===== src/rtl/mdu_iter_if.sv =====
// rtl/mdu_iter_if.sv - start/busy/valid handshake bundle for the iterative multiply/divide unit
//
// Purpose: groups the request, flush and result signals of mdu_iter.
// Ports (signals):
//   start, op[1:0], opr1, opr2, cancel : requester -> unit
//   busy, valid, hi, lo                : unit -> requester
// Modports: master (EX stage side), slave (mdu_iter side).
interface mdu_iter_if #(
  parameter int WIDTH = 32
);
  logic             start;
  logic [1:0]       op;
  logic [WIDTH-1:0] opr1;
  logic [WIDTH-1:0] opr2;
  logic             cancel;
  logic             busy;
  logic             valid;
  logic [WIDTH-1:0] hi;
  logic [WIDTH-1:0] lo;

  modport master (
    output start, op, opr1, opr2, cancel,
    input  busy, valid, hi, lo
  );

  modport slave (
    input  start, op, opr1, opr2, cancel,
    output busy, valid, hi, lo
  );
endinterface


===== src/rtl/mdu_iter.sv =====
// rtl/mdu_iter.sv - iterative one-bit-per-cycle MULT/MULTU/DIV/DIVU unit
//
// Purpose: shift-add multiply and restoring divide on operand magnitudes,
// with sign correction in a single DONE cycle; results are {hi,lo}.
// Ports:
//   clk  : system clock, rising edge
//   rst  : asynchronous active-high reset
//   bus  : mdu_iter_if.slave (start/op/opr1/opr2/cancel in; busy/valid/hi/lo out)
// Optional macro MDU_EARLY_TERM_EN: a zero opr2 skips CALC and finishes in cycle 1.
module mdu_iter #(
  parameter int WIDTH = 32,
  parameter int CNTW  = $clog2(WIDTH) + 1
) (
  input logic       clk,
  input logic       rst,
  mdu_iter_if.slave bus
);
  typedef enum logic [1:0] {IDLE, CALC, DONE} state_t;

  state_t             state, state_nx;
  logic [CNTW-1:0]    cnt;
  logic [1:0]         op_r;
  logic [WIDTH-1:0]   opb;      // multiplicand or divisor magnitude
  logic [2*WIDTH-1:0] acc;      // mult: {partial sum, multiplier}; div: {remainder, dividend/quotient}
  logic               neg_q;    // negate product / quotient
  logic               neg_r;    // negate remainder (signed dividend was negative)
  logic               dz;       // divisor was zero: quotient is left as all ones
  logic [WIDTH-1:0]   hi_r, lo_r;

  // Request decode and operand magnitudes
  logic             is_div, is_signed, s1, s2, accept, early;
  logic [WIDTH-1:0] mag1, mag2;

  assign is_div    = bus.op[1];
  assign is_signed = ~bus.op[0];
  assign s1        = is_signed & bus.opr1[WIDTH-1];
  assign s2        = is_signed & bus.opr2[WIDTH-1];
  assign mag1      = s1 ? -bus.opr1 : bus.opr1;
  assign mag2      = s2 ? -bus.opr2 : bus.opr2;
  assign accept    = (state == IDLE) && bus.start && !bus.cancel;

`ifdef MDU_EARLY_TERM_EN
  assign early = (bus.opr2 == '0);
`else
  assign early = 1'b0;
`endif

  // One iteration step
  logic [WIDTH:0]     msum, rshift;
  logic [2*WIDTH-1:0] acc_step;

  always_comb begin
    msum     = {1'b0, acc[2*WIDTH-1:WIDTH]} + (acc[0] ? {1'b0, opb} : '0);
    rshift   = {acc[2*WIDTH-1:WIDTH], acc[WIDTH-1]};
    acc_step = {msum, acc[WIDTH-1:1]};
    if (op_r[1]) begin
      if (rshift >= {1'b0, opb}) begin
        acc_step = {rshift[WIDTH-1:0] - opb, acc[WIDTH-2:0], 1'b1};
      end else begin
        acc_step = {rshift[WIDTH-1:0], acc[WIDTH-2:0], 1'b0};
      end
    end
  end

  // Sign correction applied in DONE
  logic [WIDTH-1:0]   res_hi, res_lo, quo, rem;
  logic [2*WIDTH-1:0] prod;

  always_comb begin
    prod   = neg_q ? -acc : acc;
    quo    = acc[WIDTH-1:0];
    rem    = acc[2*WIDTH-1:WIDTH];
    res_hi = prod[2*WIDTH-1:WIDTH];
    res_lo = prod[WIDTH-1:0];
    if (op_r[1]) begin
      res_lo = (neg_q && !dz) ? -quo : quo;
      res_hi = neg_r ? -rem : rem;  // also restores opr1 when dividing by zero
    end
  end

  always_comb begin
    state_nx = state;
    case (state)
      IDLE:    if (accept) state_nx = early ? DONE : CALC;
      CALC:    if (bus.cancel) state_nx = IDLE;
               else if (cnt == CNTW'(1)) state_nx = DONE;
      DONE:    state_nx = IDLE;
      default: state_nx = IDLE;
    endcase
  end

  always_ff @(posedge clk or posedge rst) begin
    if (rst) begin
      state <= IDLE;
      cnt   <= '0;
      op_r  <= '0;
      opb   <= '0;
      acc   <= '0;
      neg_q <= 1'b0;
      neg_r <= 1'b0;
      dz    <= 1'b0;
      hi_r  <= '0;
      lo_r  <= '0;
    end else begin
      state <= state_nx;
      case (state)
        IDLE: if (accept) begin
          op_r  <= bus.op;
          opb   <= mag2;
          cnt   <= CNTW'(WIDTH);
          neg_q <= s1 ^ s2;
          neg_r <= s1 & is_div;
          dz    <= (bus.opr2 == '0);
          if (early) acc <= is_div ? {mag1, {WIDTH{1'b1}}} : '0;
          else       acc <= {{WIDTH{1'b0}}, mag1};
        end
        CALC: if (!bus.cancel) begin
          acc <= acc_step;
          cnt <= cnt - 1'b1;
        end
        DONE: if (!bus.cancel) begin
          hi_r <= res_hi;
          lo_r <= res_lo;
        end
        default: ;
      endcase
    end
  end

  // The result is presented in the DONE cycle itself and latched for later cycles.
  assign bus.busy  = (state != IDLE);
  assign bus.valid = (state == DONE) && !bus.cancel;
  assign bus.hi    = bus.valid ? res_hi : hi_r;
  assign bus.lo    = bus.valid ? res_lo : lo_r;
endmodule


===== src/flat_wrapper.sv =====
// flat-port wrapper written by rule: the top's interface ports become plain ports
module mdu_iter_flat 
#(
  parameter int WIDTH = 32,
  parameter int CNTW  = $clog2(WIDTH) + 1
)
  (clk, rst, bus_start, bus_op, bus_opr1, bus_opr2, bus_cancel, bus_busy, bus_valid, bus_hi, bus_lo);
  mdu_iter_if #(.WIDTH(WIDTH)) bus_i ();
  input logic clk;
  input logic rst;
  input wire logic [$bits(bus_i.start)-1:0] bus_start;
  input wire logic [$bits(bus_i.op)-1:0] bus_op;
  input wire logic [$bits(bus_i.opr1)-1:0] bus_opr1;
  input wire logic [$bits(bus_i.opr2)-1:0] bus_opr2;
  input wire logic [$bits(bus_i.cancel)-1:0] bus_cancel;
  output wire logic [$bits(bus_i.busy)-1:0] bus_busy;
  output wire logic [$bits(bus_i.valid)-1:0] bus_valid;
  output wire logic [$bits(bus_i.hi)-1:0] bus_hi;
  output wire logic [$bits(bus_i.lo)-1:0] bus_lo;
  assign bus_i.start = bus_start;
  assign bus_i.op = bus_op;
  assign bus_i.opr1 = bus_opr1;
  assign bus_i.opr2 = bus_opr2;
  assign bus_i.cancel = bus_cancel;
  assign bus_busy = bus_i.busy;
  assign bus_valid = bus_i.valid;
  assign bus_hi = bus_i.hi;
  assign bus_lo = bus_i.lo;
  mdu_iter #(.WIDTH(WIDTH), .CNTW(CNTW)) u_core (.clk(clk), .rst(rst), .bus(bus_i));
endmodule

===== config.mk =====
export PLATFORM = asap7
export DESIGN_NAME = mdu_iter_flat
export DESIGN_NICKNAME = d
export VERILOG_FILES = /design/src/rtl/mdu_iter_if.sv /design/src/rtl/mdu_iter.sv /design/src/flat_wrapper.sv
export SDC_FILE = /design/constraint.sdc
export NUM_CORES = 1
export LEC_CHECK = 0
export BUFFER_PORTS_ARGS = -buffer_cell BUFx2_ASAP7_75t_R
export CAP_MARGIN = 20
export CORE_MARGIN = 1.2
export CORE_UTILIZATION = 30
export CORNER = TC
export CTS_CLUSTER_SIZE = 20
export DETAILED_ROUTE_END_ITERATION = 7
export REMOVE_ABC_BUFFERS = 1
export SLEW_MARGIN = 20
export SYNTH_ARGS = -nofsm -noshare
export SYNTH_HDL_FRONTEND = slang
export SYNTH_SLANG_ARGS = --single-unit

===== constraint.sdc =====
# times in ps, capacitances in fF
create_clock -name clk -period 570 [get_ports clk]
set_input_delay 57 -clock clk [delete_from_list [all_inputs] [get_ports clk]]
set_output_delay 57 -clock clk [all_outputs]
set_load 0.5 [all_outputs]

==> summary.txt, run 1 <==
Status
  – Status: complete, but fails checks
  – Violated checks: negative setup slack

Synthesis
  – Top-area cell type share of the netlist area: 25.8%
  – Cell taking the most area after synthesis: DFFASRHQNx1
  – Seq/Total Area, Yosys: 25.8%
  – Synthesized instance count: 2007
  – Area contributors post-synth: DFFASRHQNx1 26%, XNOR2x2 13%, AO21x1 8.7%
  – Main synth FF type: DFFASRHQNx1
  – Post-synth ARST share: 100%
  – Distinct cells, synth: 43
  – Syn. warnings: 1
  – Synth Cell Area: 253 µm²
  – Synth Area per Inst: 0.126 µm²
  – Post-synthesis sequential element count: 172

Routing
  – Antenna-violating nets left: 0
  – WL per Instance: 2.82 µm
  – Routed via count: 20871
  – DR pass1 iterations: 4
  – Routed vias/inst: 8.09
  – 1st-iter DRT viols: 484
  – Final wirelength: 7290 µm
  – DRC: 0

Place
  – Detailed placement HPWL: 5550 µm
  – Placed Instances: 2530
  – Placer congestion estimate: 0.595
  – Port bufs: 135

STA
  – Worst setup margin: -32.6 ps
  – Finish-stage setup viols: 17
  – RSZ-0062 raised after global routing: true
  – Worst Tran Pin Value: 235 ps
  – Fmax achieved: 1660 MHz
  – Max-slew violations: 0
  – Clock Skews: 14.6 ps
  – Period utilisation layout: 106%
  – Worst rel slew slack: 26.6%
  – Final Hold Fails: 0
  – Crit path time final: 603 ps

Worst setup path
  – R2R setup slack: 22 ps
  – R2r startpoint: u_core.acc[0]
  – Crit Path Category: reg2out
  – CP endpoint kind: primary output
  – Critical Path Start Type: flip-flop
  – CP Capture Point: bus_hi[28]
  – R2R cell count: 13
  – Crit-path max FO: 4
  – RR Endpoint: u_core.acc[59]
  – CP Launch Point: u_core.acc[3]
  – Worst endpoint required time: 513 ps
  – Worst EP arrival: 546 ps

Power
  – Leakage: 221 nW
  – Clock power frac: 13.9%
  – Psw: 1.27 mW
  – Int Power: 1.71 mW
  – PwrDens: 10400 nW/µm²
  – Reg power frac: 18.2%
  – Sw frac: 42.6%
  – Comb power frac: 67.9%
  – Post-layout total power: 2.98 mW
  – Worst vdd ir: 2880 µV

Cells and area
  – Final non-filler cell total: 2581
  – Share of post-route cells with drive strength above 1: 43.8%
  – Nets: 2374
  – Area Overhead vs Synth: 13.6%
  – Antenna diodes: 0

Die
  – Core area: 828 µm²
  – Initial core utilization: 30.5%
  – I/O pin total: 136
  – Row count: 106
  – Die Wd: 31.4 µm
  – Die ar.: 988 µm²
  – Height of the die: 31.4 µm

Worst hold path
  – Worst min-delay path startpoint: bus_opr2[7]
  – Hold WC Path Type: in2reg

GRT
  – Largest net degree at the start of global routing: 73
  – Gr ovfl total: 0
  – Number of global-route vias before repair: 17986
  – GRT Util Overall: 8.62%
  – Global-route wire length before repair: 10600 µm

Clock tree
  – Root Buffer Master: BUFx8
  – Clock Path Buffers: 2
  – Total CTS buffers: 17
  – H-tree levels: 4
  – Worst-skew pair later-pin latency: 92 ps
  – CTS tree: done
  – Clock Sinks: 172
  – Clock transition at path regs: 16 ps

Flow run
  – Max Cap Viol: 0
worst min-delay path by stage:
stage | slack (ps) | cells past startpoint | to
floorplan | 58 | 1 | u_core.dz
global placement | 67 | 2 | u_core.hi_r[8]
detailed placement | 67 | 2 | u_core.hi_r[6]
CTS | 5 | 4 | u_core.opb[13]
global route | 2 | 4 | u_core.opb[7]
finish | 7 | 4 | u_core.opb[7]
critical path, stage by stage (launching register included):
cell	delay, ps
DFFASRHQNx1	63
AND5x2	48
AND5x2	43
AND4x1	38
AND5x2	47
AND3x4	32
AO32x1	31
OA21x2	26
OA21x2	22
AO21x1	22
XNOR2x2	39
AO21x1	23
BUFx3	20
synth_stat cells, types with 2 or more instances:
library cell and instances:
AO222x2 4, XOR2x2 44, OAI22x1 6, OR2x2 60, AND4x1 37, OA22x2 5
NOR2x1 103, AO211x2 2, NOR3x1 11, AOI211x1 10, OR3x1 73, AND5x1 13
FAx1 2, AO21x1 251, AO22x1 10, AO31x2 4, AO221x1 19, OA222x2 2
XNOR2x2 204, OR5x1 13, AOI21x1 30, MAJx2 39, OA211x2 58, BUFx2 162
INVx1 101, OR4x1 22, OA21x2 156, OAI21x1 31, OA31x2 2, DFFASRHQNx1 172
NAND2x1 115, AND3x1 97, AO32x1 19, AND2x2 120, AOI221x1 2
per-stage QoR:
step | setup TNS, ps | area [µm²] | hold WS, ps | utilization, % | setup WS, ps
finish | -240 | 287 | 6.54 | 34.7 | -32.6
global route | -553 | 287 | 2.11 | 34.7 | -44.1
CTS | -320 | 287 | 4.92 | 34.6 | -30.9
detailed placement | 0 | 276 | 66.9 | 33.4 | 1.31
global placement | 0 | 276 | 67.2 | 33.4 | 3.10
floorplan | -27457 | 248 | 57.9 | - | -291
final cells by class:
type | instances | area (µm²)
clock buffer | 18 | 5.51
clock inverter | 14 | 2.70
fill | 3901 | 541
inverter | 102 | 4.56
multi-input combinational | 1569 | 172
sequential | 172 | 65.2
tap | 266 | 7.76
tie | 172 | 7.52
timing repair buffer | 268 | 21.9
cells by family after synthesis:
family | share of synthesized area (%)
compound gates | 25.8
xor+xnor | 15.8
fa+ha+maj | 2.18
buf+inv | 6.48
flops | 25.8
other cells | 0.0173
simple gates | 24.0
per-layer routing:
layer	up-vias	track usage (%)	share of wire (%)	wire length [µm]
M6	0	0	0	0
M7	-	0	0	0
M1	7411	-	-	-
M3	1441	17.4	49	3580
M2	11870	19.9	38	2760
M5	0	2.38	3.3	244
M4	149	2.24	9.8	713
registers in the layout, summed over array words and instances, names as in the netlist:
| signal | count |
|---|---|
| u_core.neg_r | 1 |
| u_core.dz | 1 |
| u_core.lo_r | 32 |
| u_core.neg_q | 1 |
| u_core.state | 2 |
| u_core.opb | 32 |
| u_core.cnt | 6 |
| u_core.acc | 64 |
| u_core.op_r | 1 |
| u_core.hi_r | 32 |
layout by cell type, fill, tap and decap left out, types with 11 or more instances in the layout:
cell type and instances:
XNOR2x2 204, OR5x1 13, OR4x1 22, DFFASRHQNx1 172, BUFx16f 16, NOR3x1 11, OA21x2 156, AO32x1 19
AND3x1 94, NAND2x1 115, MAJx2 39, INVx1 98, OR2x2 60, AO21x1 249, AND4x1 37, TIEHIx1 172
OAI21x1 31, OR3x1 73, AOI21x1 30, BUFx3 126, NOR2x1 103, OA211x2 58, AO221x1 19, BUFx2 135
AND2x2 120, XOR2x2 44
timing repair:
| action | in CTS | in global routing |
|---|---|---|
| setup buffers | 9 | 5 |
| endpoints found under the hold margin | 8 | 2 |
| pin swaps | 9 | 6 |
| hold buffers | 4 | 2 |
| gates resized for setup | 11 | 7 |
| endpoints found under the setup margin | 27 | 27 |
power groups by stage:
stage          Sequential [mW]  Clock [mW]  Combinational [mW]
4_1_cts                  0.545       0.419                2.00
5_1_grt                  0.550       0.432                2.09
6_report                 0.543       0.415                2.02
2_1_floorplan            0.642           0                1.55
3_3_place_gp             0.550           0                1.98
3_5_place_dp             0.552           0                1.99
No activity file was read; power rests on OpenSTA's default activity.
==> run 2: changes to the inputs <==
==> constraint.sdc (replaced) <==
# times in ps, capacitances in fF
create_clock -name clk -period 700 [get_ports clk]
set_input_delay 70 -clock clk [delete_from_list [all_inputs] [get_ports clk]]
set_output_delay 70 -clock clk [all_outputs]
set_load 0.5 [all_outputs]
==> summary.txt, run 2 (synthesis results as in run 1) <==
Status
  – Status: completed (was complete, but fails checks)

Power
  – Worst vdd ir: 3060 µV (was 2880 µV)
  – Clock power frac: 13.7% (was 13.9%)
  – Reg power frac: 21.1% (was 18.2%)
  – Comb power frac: 65.2% (was 67.9%)
  – Sw frac: 42.6% (about the same)
  – Leakage: 208 nW (was 221 nW)
  – Int Power: 1.35 mW (was 1.71 mW)
  – Psw: 1.01 mW (was 1.27 mW)
  – Post-layout total power: 2.36 mW (was 2.98 mW)
  – PwrDens: 8510 nW/µm² (was 10400 nW/µm²)

Routing
  – DR pass1 iterations: 5 (was 4)
  – 1st-iter DRT viols: 426 (was 484)
  – DRC: 0 (unchanged)
  – Antenna-violating nets left: 0 (unchanged)
  – Final wirelength: 7270 µm (was 7290 µm)
  – WL per Instance: 2.92 µm (was 2.82 µm)
  – Routed vias/inst: 8.16 (was 8.09)
  – Routed via count: 20301 (was 20871)

Cells and area
  – Reg area: 65.2 µm² (unchanged)
  – Final core occ: 33.5% (was 34.7%)
  – Largest register FFs: 64 (unchanged)
  – Antenna diodes: 0 (unchanged)
  – Biggest register: u_core.acc (unchanged)
  – Post-Layout Inst Area: 278 µm² (was 287 µm²)
  – Nets: 2281 (was 2374)
  – Area Overhead vs Synth: 9.73% (was 13.6%)
  – Commonest non-fill, non-tap cell in the layout: AO21x1 (unchanged)
  – Layout fillers: 3856 (was 3901)
  – Commonest cells after routing, fill and taps aside: 251 x AO21x1, 204 x XNOR2x2, 172 x DFFASRHQNx1, 172 x TIEHIx1, 156 x OA21x2 (was 249 x AO21x1, 204 x XNOR2x2, 172 x DFFASRHQNx1, 172 x TIEHIx1, 156 x OA21x2)
  – Area of the multi-input gates: 171 µm² (was 172 µm²)
  – Share of post-route cells with drive strength above 1: 41.2% (was 43.8%)

Die
  – Initial core utilization: 30.5% (unchanged)
  – Core area: 828 µm² (unchanged)
  – Row count: 106 (unchanged)
  – Die Wd: 31.4 µm (unchanged)
  – Height of the die: 31.4 µm (unchanged)
  – Die ar.: 988 µm² (unchanged)
  – I/O pin total: 136 (unchanged)

STA
  – Period utilisation layout: 97.9%
  – Worst rel slew slack: 22.8% (was 26.6%)
  – Finish-stage setup viols: 0 (was 17)
  – Fmax achieved: 1460 MHz
  – WHS: 7.67 ps (was 6.54 ps)
  – Worst Tran Pin Value: 247 ps (was 235 ps)
  – Crit path time final: 686 ps
  – Max-slew violations: 0 (unchanged)
  – Final Hold Fails: 0 (unchanged)
  – Worst setup margin: 14.4 ps (was -32.6 ps)
  – Clock Skews: 7.50 ps (was 14.6 ps)

Worst setup path
  – Worst EP arrival: 616 ps (was 546 ps)
  – R2R cell count: 12 (was 13)
  – CP endpoint kind: primary output (unchanged)
  – CP Launch Point: u_core.acc[11] (was u_core.acc[3])
  – RR Endpoint: u_core.acc[59] (unchanged)
  – Crit Path Category: reg2out (unchanged)
  – CP Capture Point: bus_hi[28] (unchanged)
  – Worst endpoint required time: 630 ps (was 513 ps)
  – Crit-path max FO: 6 (was 4)
  – R2r startpoint: u_core.acc[0] (unchanged)
  – Critical Path Start Type: flip-flop (unchanged)
  – R2R setup slack: 73 ps (was 22 ps)

Place
  – Pre-CTS WS: 80.2 ps (was 1.31 ps)
  – Detailed placement HPWL: 5380 µm (was 5550 µm)
  – Placer congestion estimate: 0.600 (was 0.595)
  – Placed Area: 270 µm² (was 276 µm²)
  – Port bufs: 135 (unchanged)

Clock tree
  – CTS tree: done (unchanged)
  – H-tree levels: 4 (unchanged)
  – Clock Sinks: 172 (unchanged)
  – Clock transition at path regs: 14 ps (was 16 ps)
  – Hold-fix buffers at CTS: 0 (was 4)
  – Clock Path Buffers: 2 (unchanged)
  – Root Buffer Master: BUFx8 (unchanged)
  – Total CTS buffers: 17 (unchanged)
  – Worst-skew pair later-pin latency: 84 ps (was 92 ps)

GRT
  – Number of global-route vias before repair: 17514 (was 17986)
  – Global-route wire length before repair: 10500 µm (was 10600 µm)
  – GRT Util Overall: 8.60% (was 8.62%)
  – Gr ovfl total: 0 (unchanged)
  – Largest net degree at the start of global routing: 91 (was 73)

Flow run
  – Max Cap Viol: 0 (unchanged)

Worst hold path
  – Hold WC Path Type: in2async (was in2reg)
run 2: critical path, stage by stage (launching register included):
cell	delay (ps)
DFFASRHQNx1	78
AND5x1	50
AND5x1	56
AND4x2	51
AND5x1	62
AND3x2	46
AO32x1	34
OA21x2	26
OA21x2	22
AO21x1	19
XNOR2x2	39
AO21x1	24
BUFx2	20
run 2: final cells by class:
| type | count | area share (%) |
|---|---|---|
| multi-input cells | 1569 | 61.7 |
| flip-flops and latches | 172 | 23.5 |
| repair buffers | 175 | 4.91 |
| well taps | 266 | 2.79 |
| tie cells | 172 | 2.71 |
| clock buffers | 21 | 2.14 |
| inverters | 102 | 1.64 |
| clock inverters | 10 | 0.578 |
run 2: how the worst min path moves through the flow:
stage                     slack, ps  cells past startpoint              end
after floorplan                  58                      1        u_core.dz
after global placement           67                      2   u_core.lo_r[0]
after detailed placement         67                      2   u_core.lo_r[9]
after CTS                         6                      2  u_core.hi_r[25]
after global routing              6                      2  u_core.hi_r[25]
final                             8                      2  u_core.hi_r[26]
run 2: power by group through the flow:
stage	sequential, mW	combinational, mW	clock (mW)
after CTS	0.496	1.52	0.327
after detailed placement	0.503	1.52	0
after global routing	0.505	1.59	0.336
after global placement	0.501	1.51	0
final	0.499	1.54	0.323
after floorplan	0.523	1.26	0
run 2: metrics by stage:
step           TNS [ps]  instances
4_1_cts               0       2485
3_3_place_gp          0       2452
5_1_grt          -0.460       2487
6_report              0       2487
3_5_place_dp          0       2452
2_1_floorplan     -6698       2015
run 2: layer usage:
| layer | global-route usage, % | vias up | wire (µm) |
|---|---|---|---|
| M5 | 2.42 | 0 | 247 |
| M6 | 0 | 0 | 0 |
| M7 | 0 | - | 0 |
| M1 | - | 7224 | - |
| M2 | 20.0 | 11513 | 2770 |
| M4 | 2.05 | 152 | 710 |
| M3 | 17.4 | 1412 | 3540 |
run 2: repair_timing:
action,in CTS,in global routing
gates cloned,0,0
gates resized for setup,1,1
setup buffers,2,2
endpoints found under the setup margin,4,3
==> run 3: changes to the inputs <==
--- a/config.mk
+++ b/config.mk
@@ -8,11 +8,13 @@
 export BUFFER_PORTS_ARGS = -buffer_cell BUFx2_ASAP7_75t_R
 export CAP_MARGIN = 20
 export CORE_MARGIN = 1.2
-export CORE_UTILIZATION = 30
+export CORE_UTILIZATION = 60
 export CORNER = TC
 export CTS_CLUSTER_SIZE = 20
 export DETAILED_ROUTE_END_ITERATION = 7
+export PLACE_DENSITY = 0.81
 export REMOVE_ABC_BUFFERS = 1
+export SKIP_CTS_REPAIR_TIMING = 1
 export SLEW_MARGIN = 20
 export SYNTH_ARGS = -nofsm -noshare
 export SYNTH_HDL_FRONTEND = slang
==> summary.txt, run 3 (synthesis results as in run 1) <==
STA
  – RSZ-0062 raised after global routing: false
  – WHS: 7.72 ps (was 7.67 ps)
  – Worst Tran Pin Value: 267 ps (was 247 ps)
  – Finish-stage setup viols: 0 (unchanged)
  – Fmax achieved: 1470 MHz (was 1460 MHz)
  – Crit path time final: 678 ps (was 686 ps)
  – Worst rel slew slack: 16.7% (was 22.8%)
  – Period utilisation layout: 96.9% (was 97.9%)
  – Max-slew violations: 0 (unchanged)
  – Final Hold Fails: 0 (unchanged)
  – Clock Skews: 10.1 ps (was 7.50 ps)

Routing
  – 1st-iter DRT viols: 511 (was 426)
  – Final wirelength: 6180 µm (was 7270 µm)
  – Routed via count: 20226 (was 20301)
  – DR pass1 iterations: 4 (was 5)
  – DRC: 0 (unchanged)
  – Antenna-violating nets left: 0 (unchanged)
  – WL per Instance: 2.60 µm (was 2.92 µm)
  – Routed vias/inst: 8.51 (was 8.16)

Cells and area
  – Biggest register: u_core.acc (unchanged)
  – Post-Layout Inst Area: 274 µm² (was 278 µm²)
  – Largest register FFs: 64 (unchanged)
  – Layout fillers: 2268 (was 3856)
  – Share of post-route cells with drive strength above 1: 41.5% (was 41.2%)
  – Commonest non-fill, non-tap cell in the layout: AO21x1 (unchanged)
  – Area Overhead vs Synth: 8.16% (was 9.73%)
  – Final non-filler cell total: 2378 (was 2487)
  – Nets: 2288 (was 2281)
  – Commonest cells after routing, fill and taps aside: 251 x AO21x1, 204 x XNOR2x2, 172 x DFFASRHQNx1, 172 x TIEHIx1, 156 x OA21x2 (unchanged)
  – Antenna diodes: 0 (unchanged)

Worst setup path
  – R2R cell count: 14 (was 12)
  – Crit-path max FO: 7 (was 6)
  – CP Launch Point: u_core.acc[10] (was u_core.acc[11])
  – Critical path depth in cells: 13 (was 12)
  – RR Endpoint: u_core.acc[59] (unchanged)
  – Worst path cell trace: AND5x1, AND5x2, AND4x2, AND5x2, AND3x2, BUFx3, AO21x1, OA21x2, OA211x2, NOR2x1, XNOR2x2, AO21x1, BUFx2 (was AND5x1, AND5x1, AND4x2, AND5x1, AND3x2, AO32x1, OA21x2, OA21x2, AO21x1, XNOR2x2, AO21x1, BUFx2)
  – Buf/Inv on CP: 2 (was 1)
  – CP endpoint kind: primary output (unchanged)
  – Crit Path Category: reg2out (unchanged)
  – Critical Path Start Type: flip-flop (unchanged)
  – CP Capture Point: bus_hi[19] (was bus_hi[28])
  – Family with the most delay on the worst path: simple AND/OR/NAND/NOR gates (unchanged)
  – Worst EP arrival: 608 ps (was 616 ps)
  – R2R setup slack: 117 ps (was 73 ps)
  – Worst endpoint required time: 630 ps (about the same)
  – R2r startpoint: u_core.acc[0] (unchanged)
  – CP peak stage delay: 77 ps (was 78 ps)
  – Slowest CP cell: DFFASRHQNx1 (unchanged)

GRT
  – Largest net degree at the start of global routing: 129 (was 91)
  – Gr ovfl total: 0 (unchanged)
  – Global-route wire length before repair: 9390 µm (was 10500 µm)
  – GRT Util Overall: 13.8% (was 8.60%)
  – Number of global-route vias before repair: 17603 (was 17514)

Clock tree
  – Clock Path Buffers: 2 (unchanged)
  – Clock Sinks: 172 (unchanged)
  – H-tree levels: 4 (unchanged)
  – Worst-skew pair later-pin latency: 97 ps (was 84 ps)
  – Clock transition at path regs: 18 ps (was 14 ps)
  – Root Buffer Master: BUFx4 (was BUFx8)
  – Total CTS buffers: 17 (unchanged)
  – CTS tree: done (unchanged)

Power
  – Post-layout total power: 2.29 mW (was 2.36 mW)
  – Worst vdd ir: 2750 µV (was 3060 µV)
  – Leakage: 206 nW (was 208 nW)
  – PwrDens: 8380 nW/µm² (was 8510 nW/µm²)

Place
  – Placer congestion estimate: 0.623 (was 0.600)
  – Placed Instances: 2328 (was 2452)
  – Detailed placement HPWL: 4490 µm (was 5380 µm)
  – Placed Area: 266 µm² (was 270 µm²)
  – Port bufs: 135 (unchanged)

Die
  – Core area: 414 µm² (was 828 µm²)
  – Row count: 75 (was 106)
  – Die Wd: 22.9 µm (was 31.4 µm)
  – Die ar.: 526 µm² (was 988 µm²)
  – I/O pin total: 136 (unchanged)
  – Height of the die: 22.9 µm (was 31.4 µm)
  – Initial core utilization: 61.0% (was 30.5%)

Flow run
  – Max Cap Viol: 0 (unchanged)

Worst hold path
  – Worst min-delay path startpoint: bus_opr2[14]
  – Worst Hold Depth: 3
  – Hold WC Path Type: in2reg (was in2async)

Status
  – Status: completed (unchanged)
==> run 3: changes by cell type in the layout (fill, tap and decap cells not counted), sizes merged <==
cell / previous run / this run
BUF: 196 / 203
CKINVDC: 3 / 1
INV: 109 / 111
==> run 3: layer usage <==
metal	routed length, µm	GRT usage, %	share of wire [%]
M2	2120	32.9	34
M3	3030	27.5	49
M4	874	3.87	14
M5	143	3.06	2.3
M6	4	0	0.065
M7	0	0	0
==> run 3: per-stage QoR <==
stage	setup TNS [ps]	util (%)	setup slack [ps]
6_report	0	66.0	21.8
5_1_grt	0	66.0	3.73
4_1_cts	-61.9	65.3	-33.3
3_5_place_dp	0	64.1	71.2
3_3_place_gp	0	64.1	78.7
2_1_floorplan	-6698	-	-174
==> run 3: worst min path at each step <==
stage	to	slack, ps
after floorplan	u_core.dz	58
after global placement	u_core.dz	60
after detailed placement	u_core.dz	60
after CTS	u_core.hi_r[28]	-10
after global routing	u_core.opb[14]	3
final	u_core.opb[14]	8
==> run 3: cell type report <==
cell class	count	area (µm²)	share of cell area (%)
Clock buffer	21	3.89	1.42
Clock inverter	10	1.21	0.442
Inverter	102	4.56	1.67
Multi-Input combinational cell	1569	172	62.8
Sequential cell	172	65.2	23.8
Tap cell	150	4.37	1.60
Tie cell	172	7.52	2.75
Timing Repair Buffer	182	14.9	5.46
==> run 3: worst register-to-register path, stage delays in order (launching register included) <==
cell	delay [ps]
DFFASRHQNx1	68
BUFx6f	53
OR2x2	56
FAx1	25
INVx1	32
OA21x2	29
OA21x2	22
AO21x1	28
AO21x1	32
AOI211x1	25
OR3x1	41
AO222x2	54
AO21x1	37
XOR2x2	38
AO222x2	24
==> run 3: where the power goes <==
part / internal [mW] / total [mW] / switching, mW
combinational: 0.838 / 1.54 / 0.700
clock: 0.122 / 0.244 / 0.122
sequential: 0.345 / 0.510 / 0.165
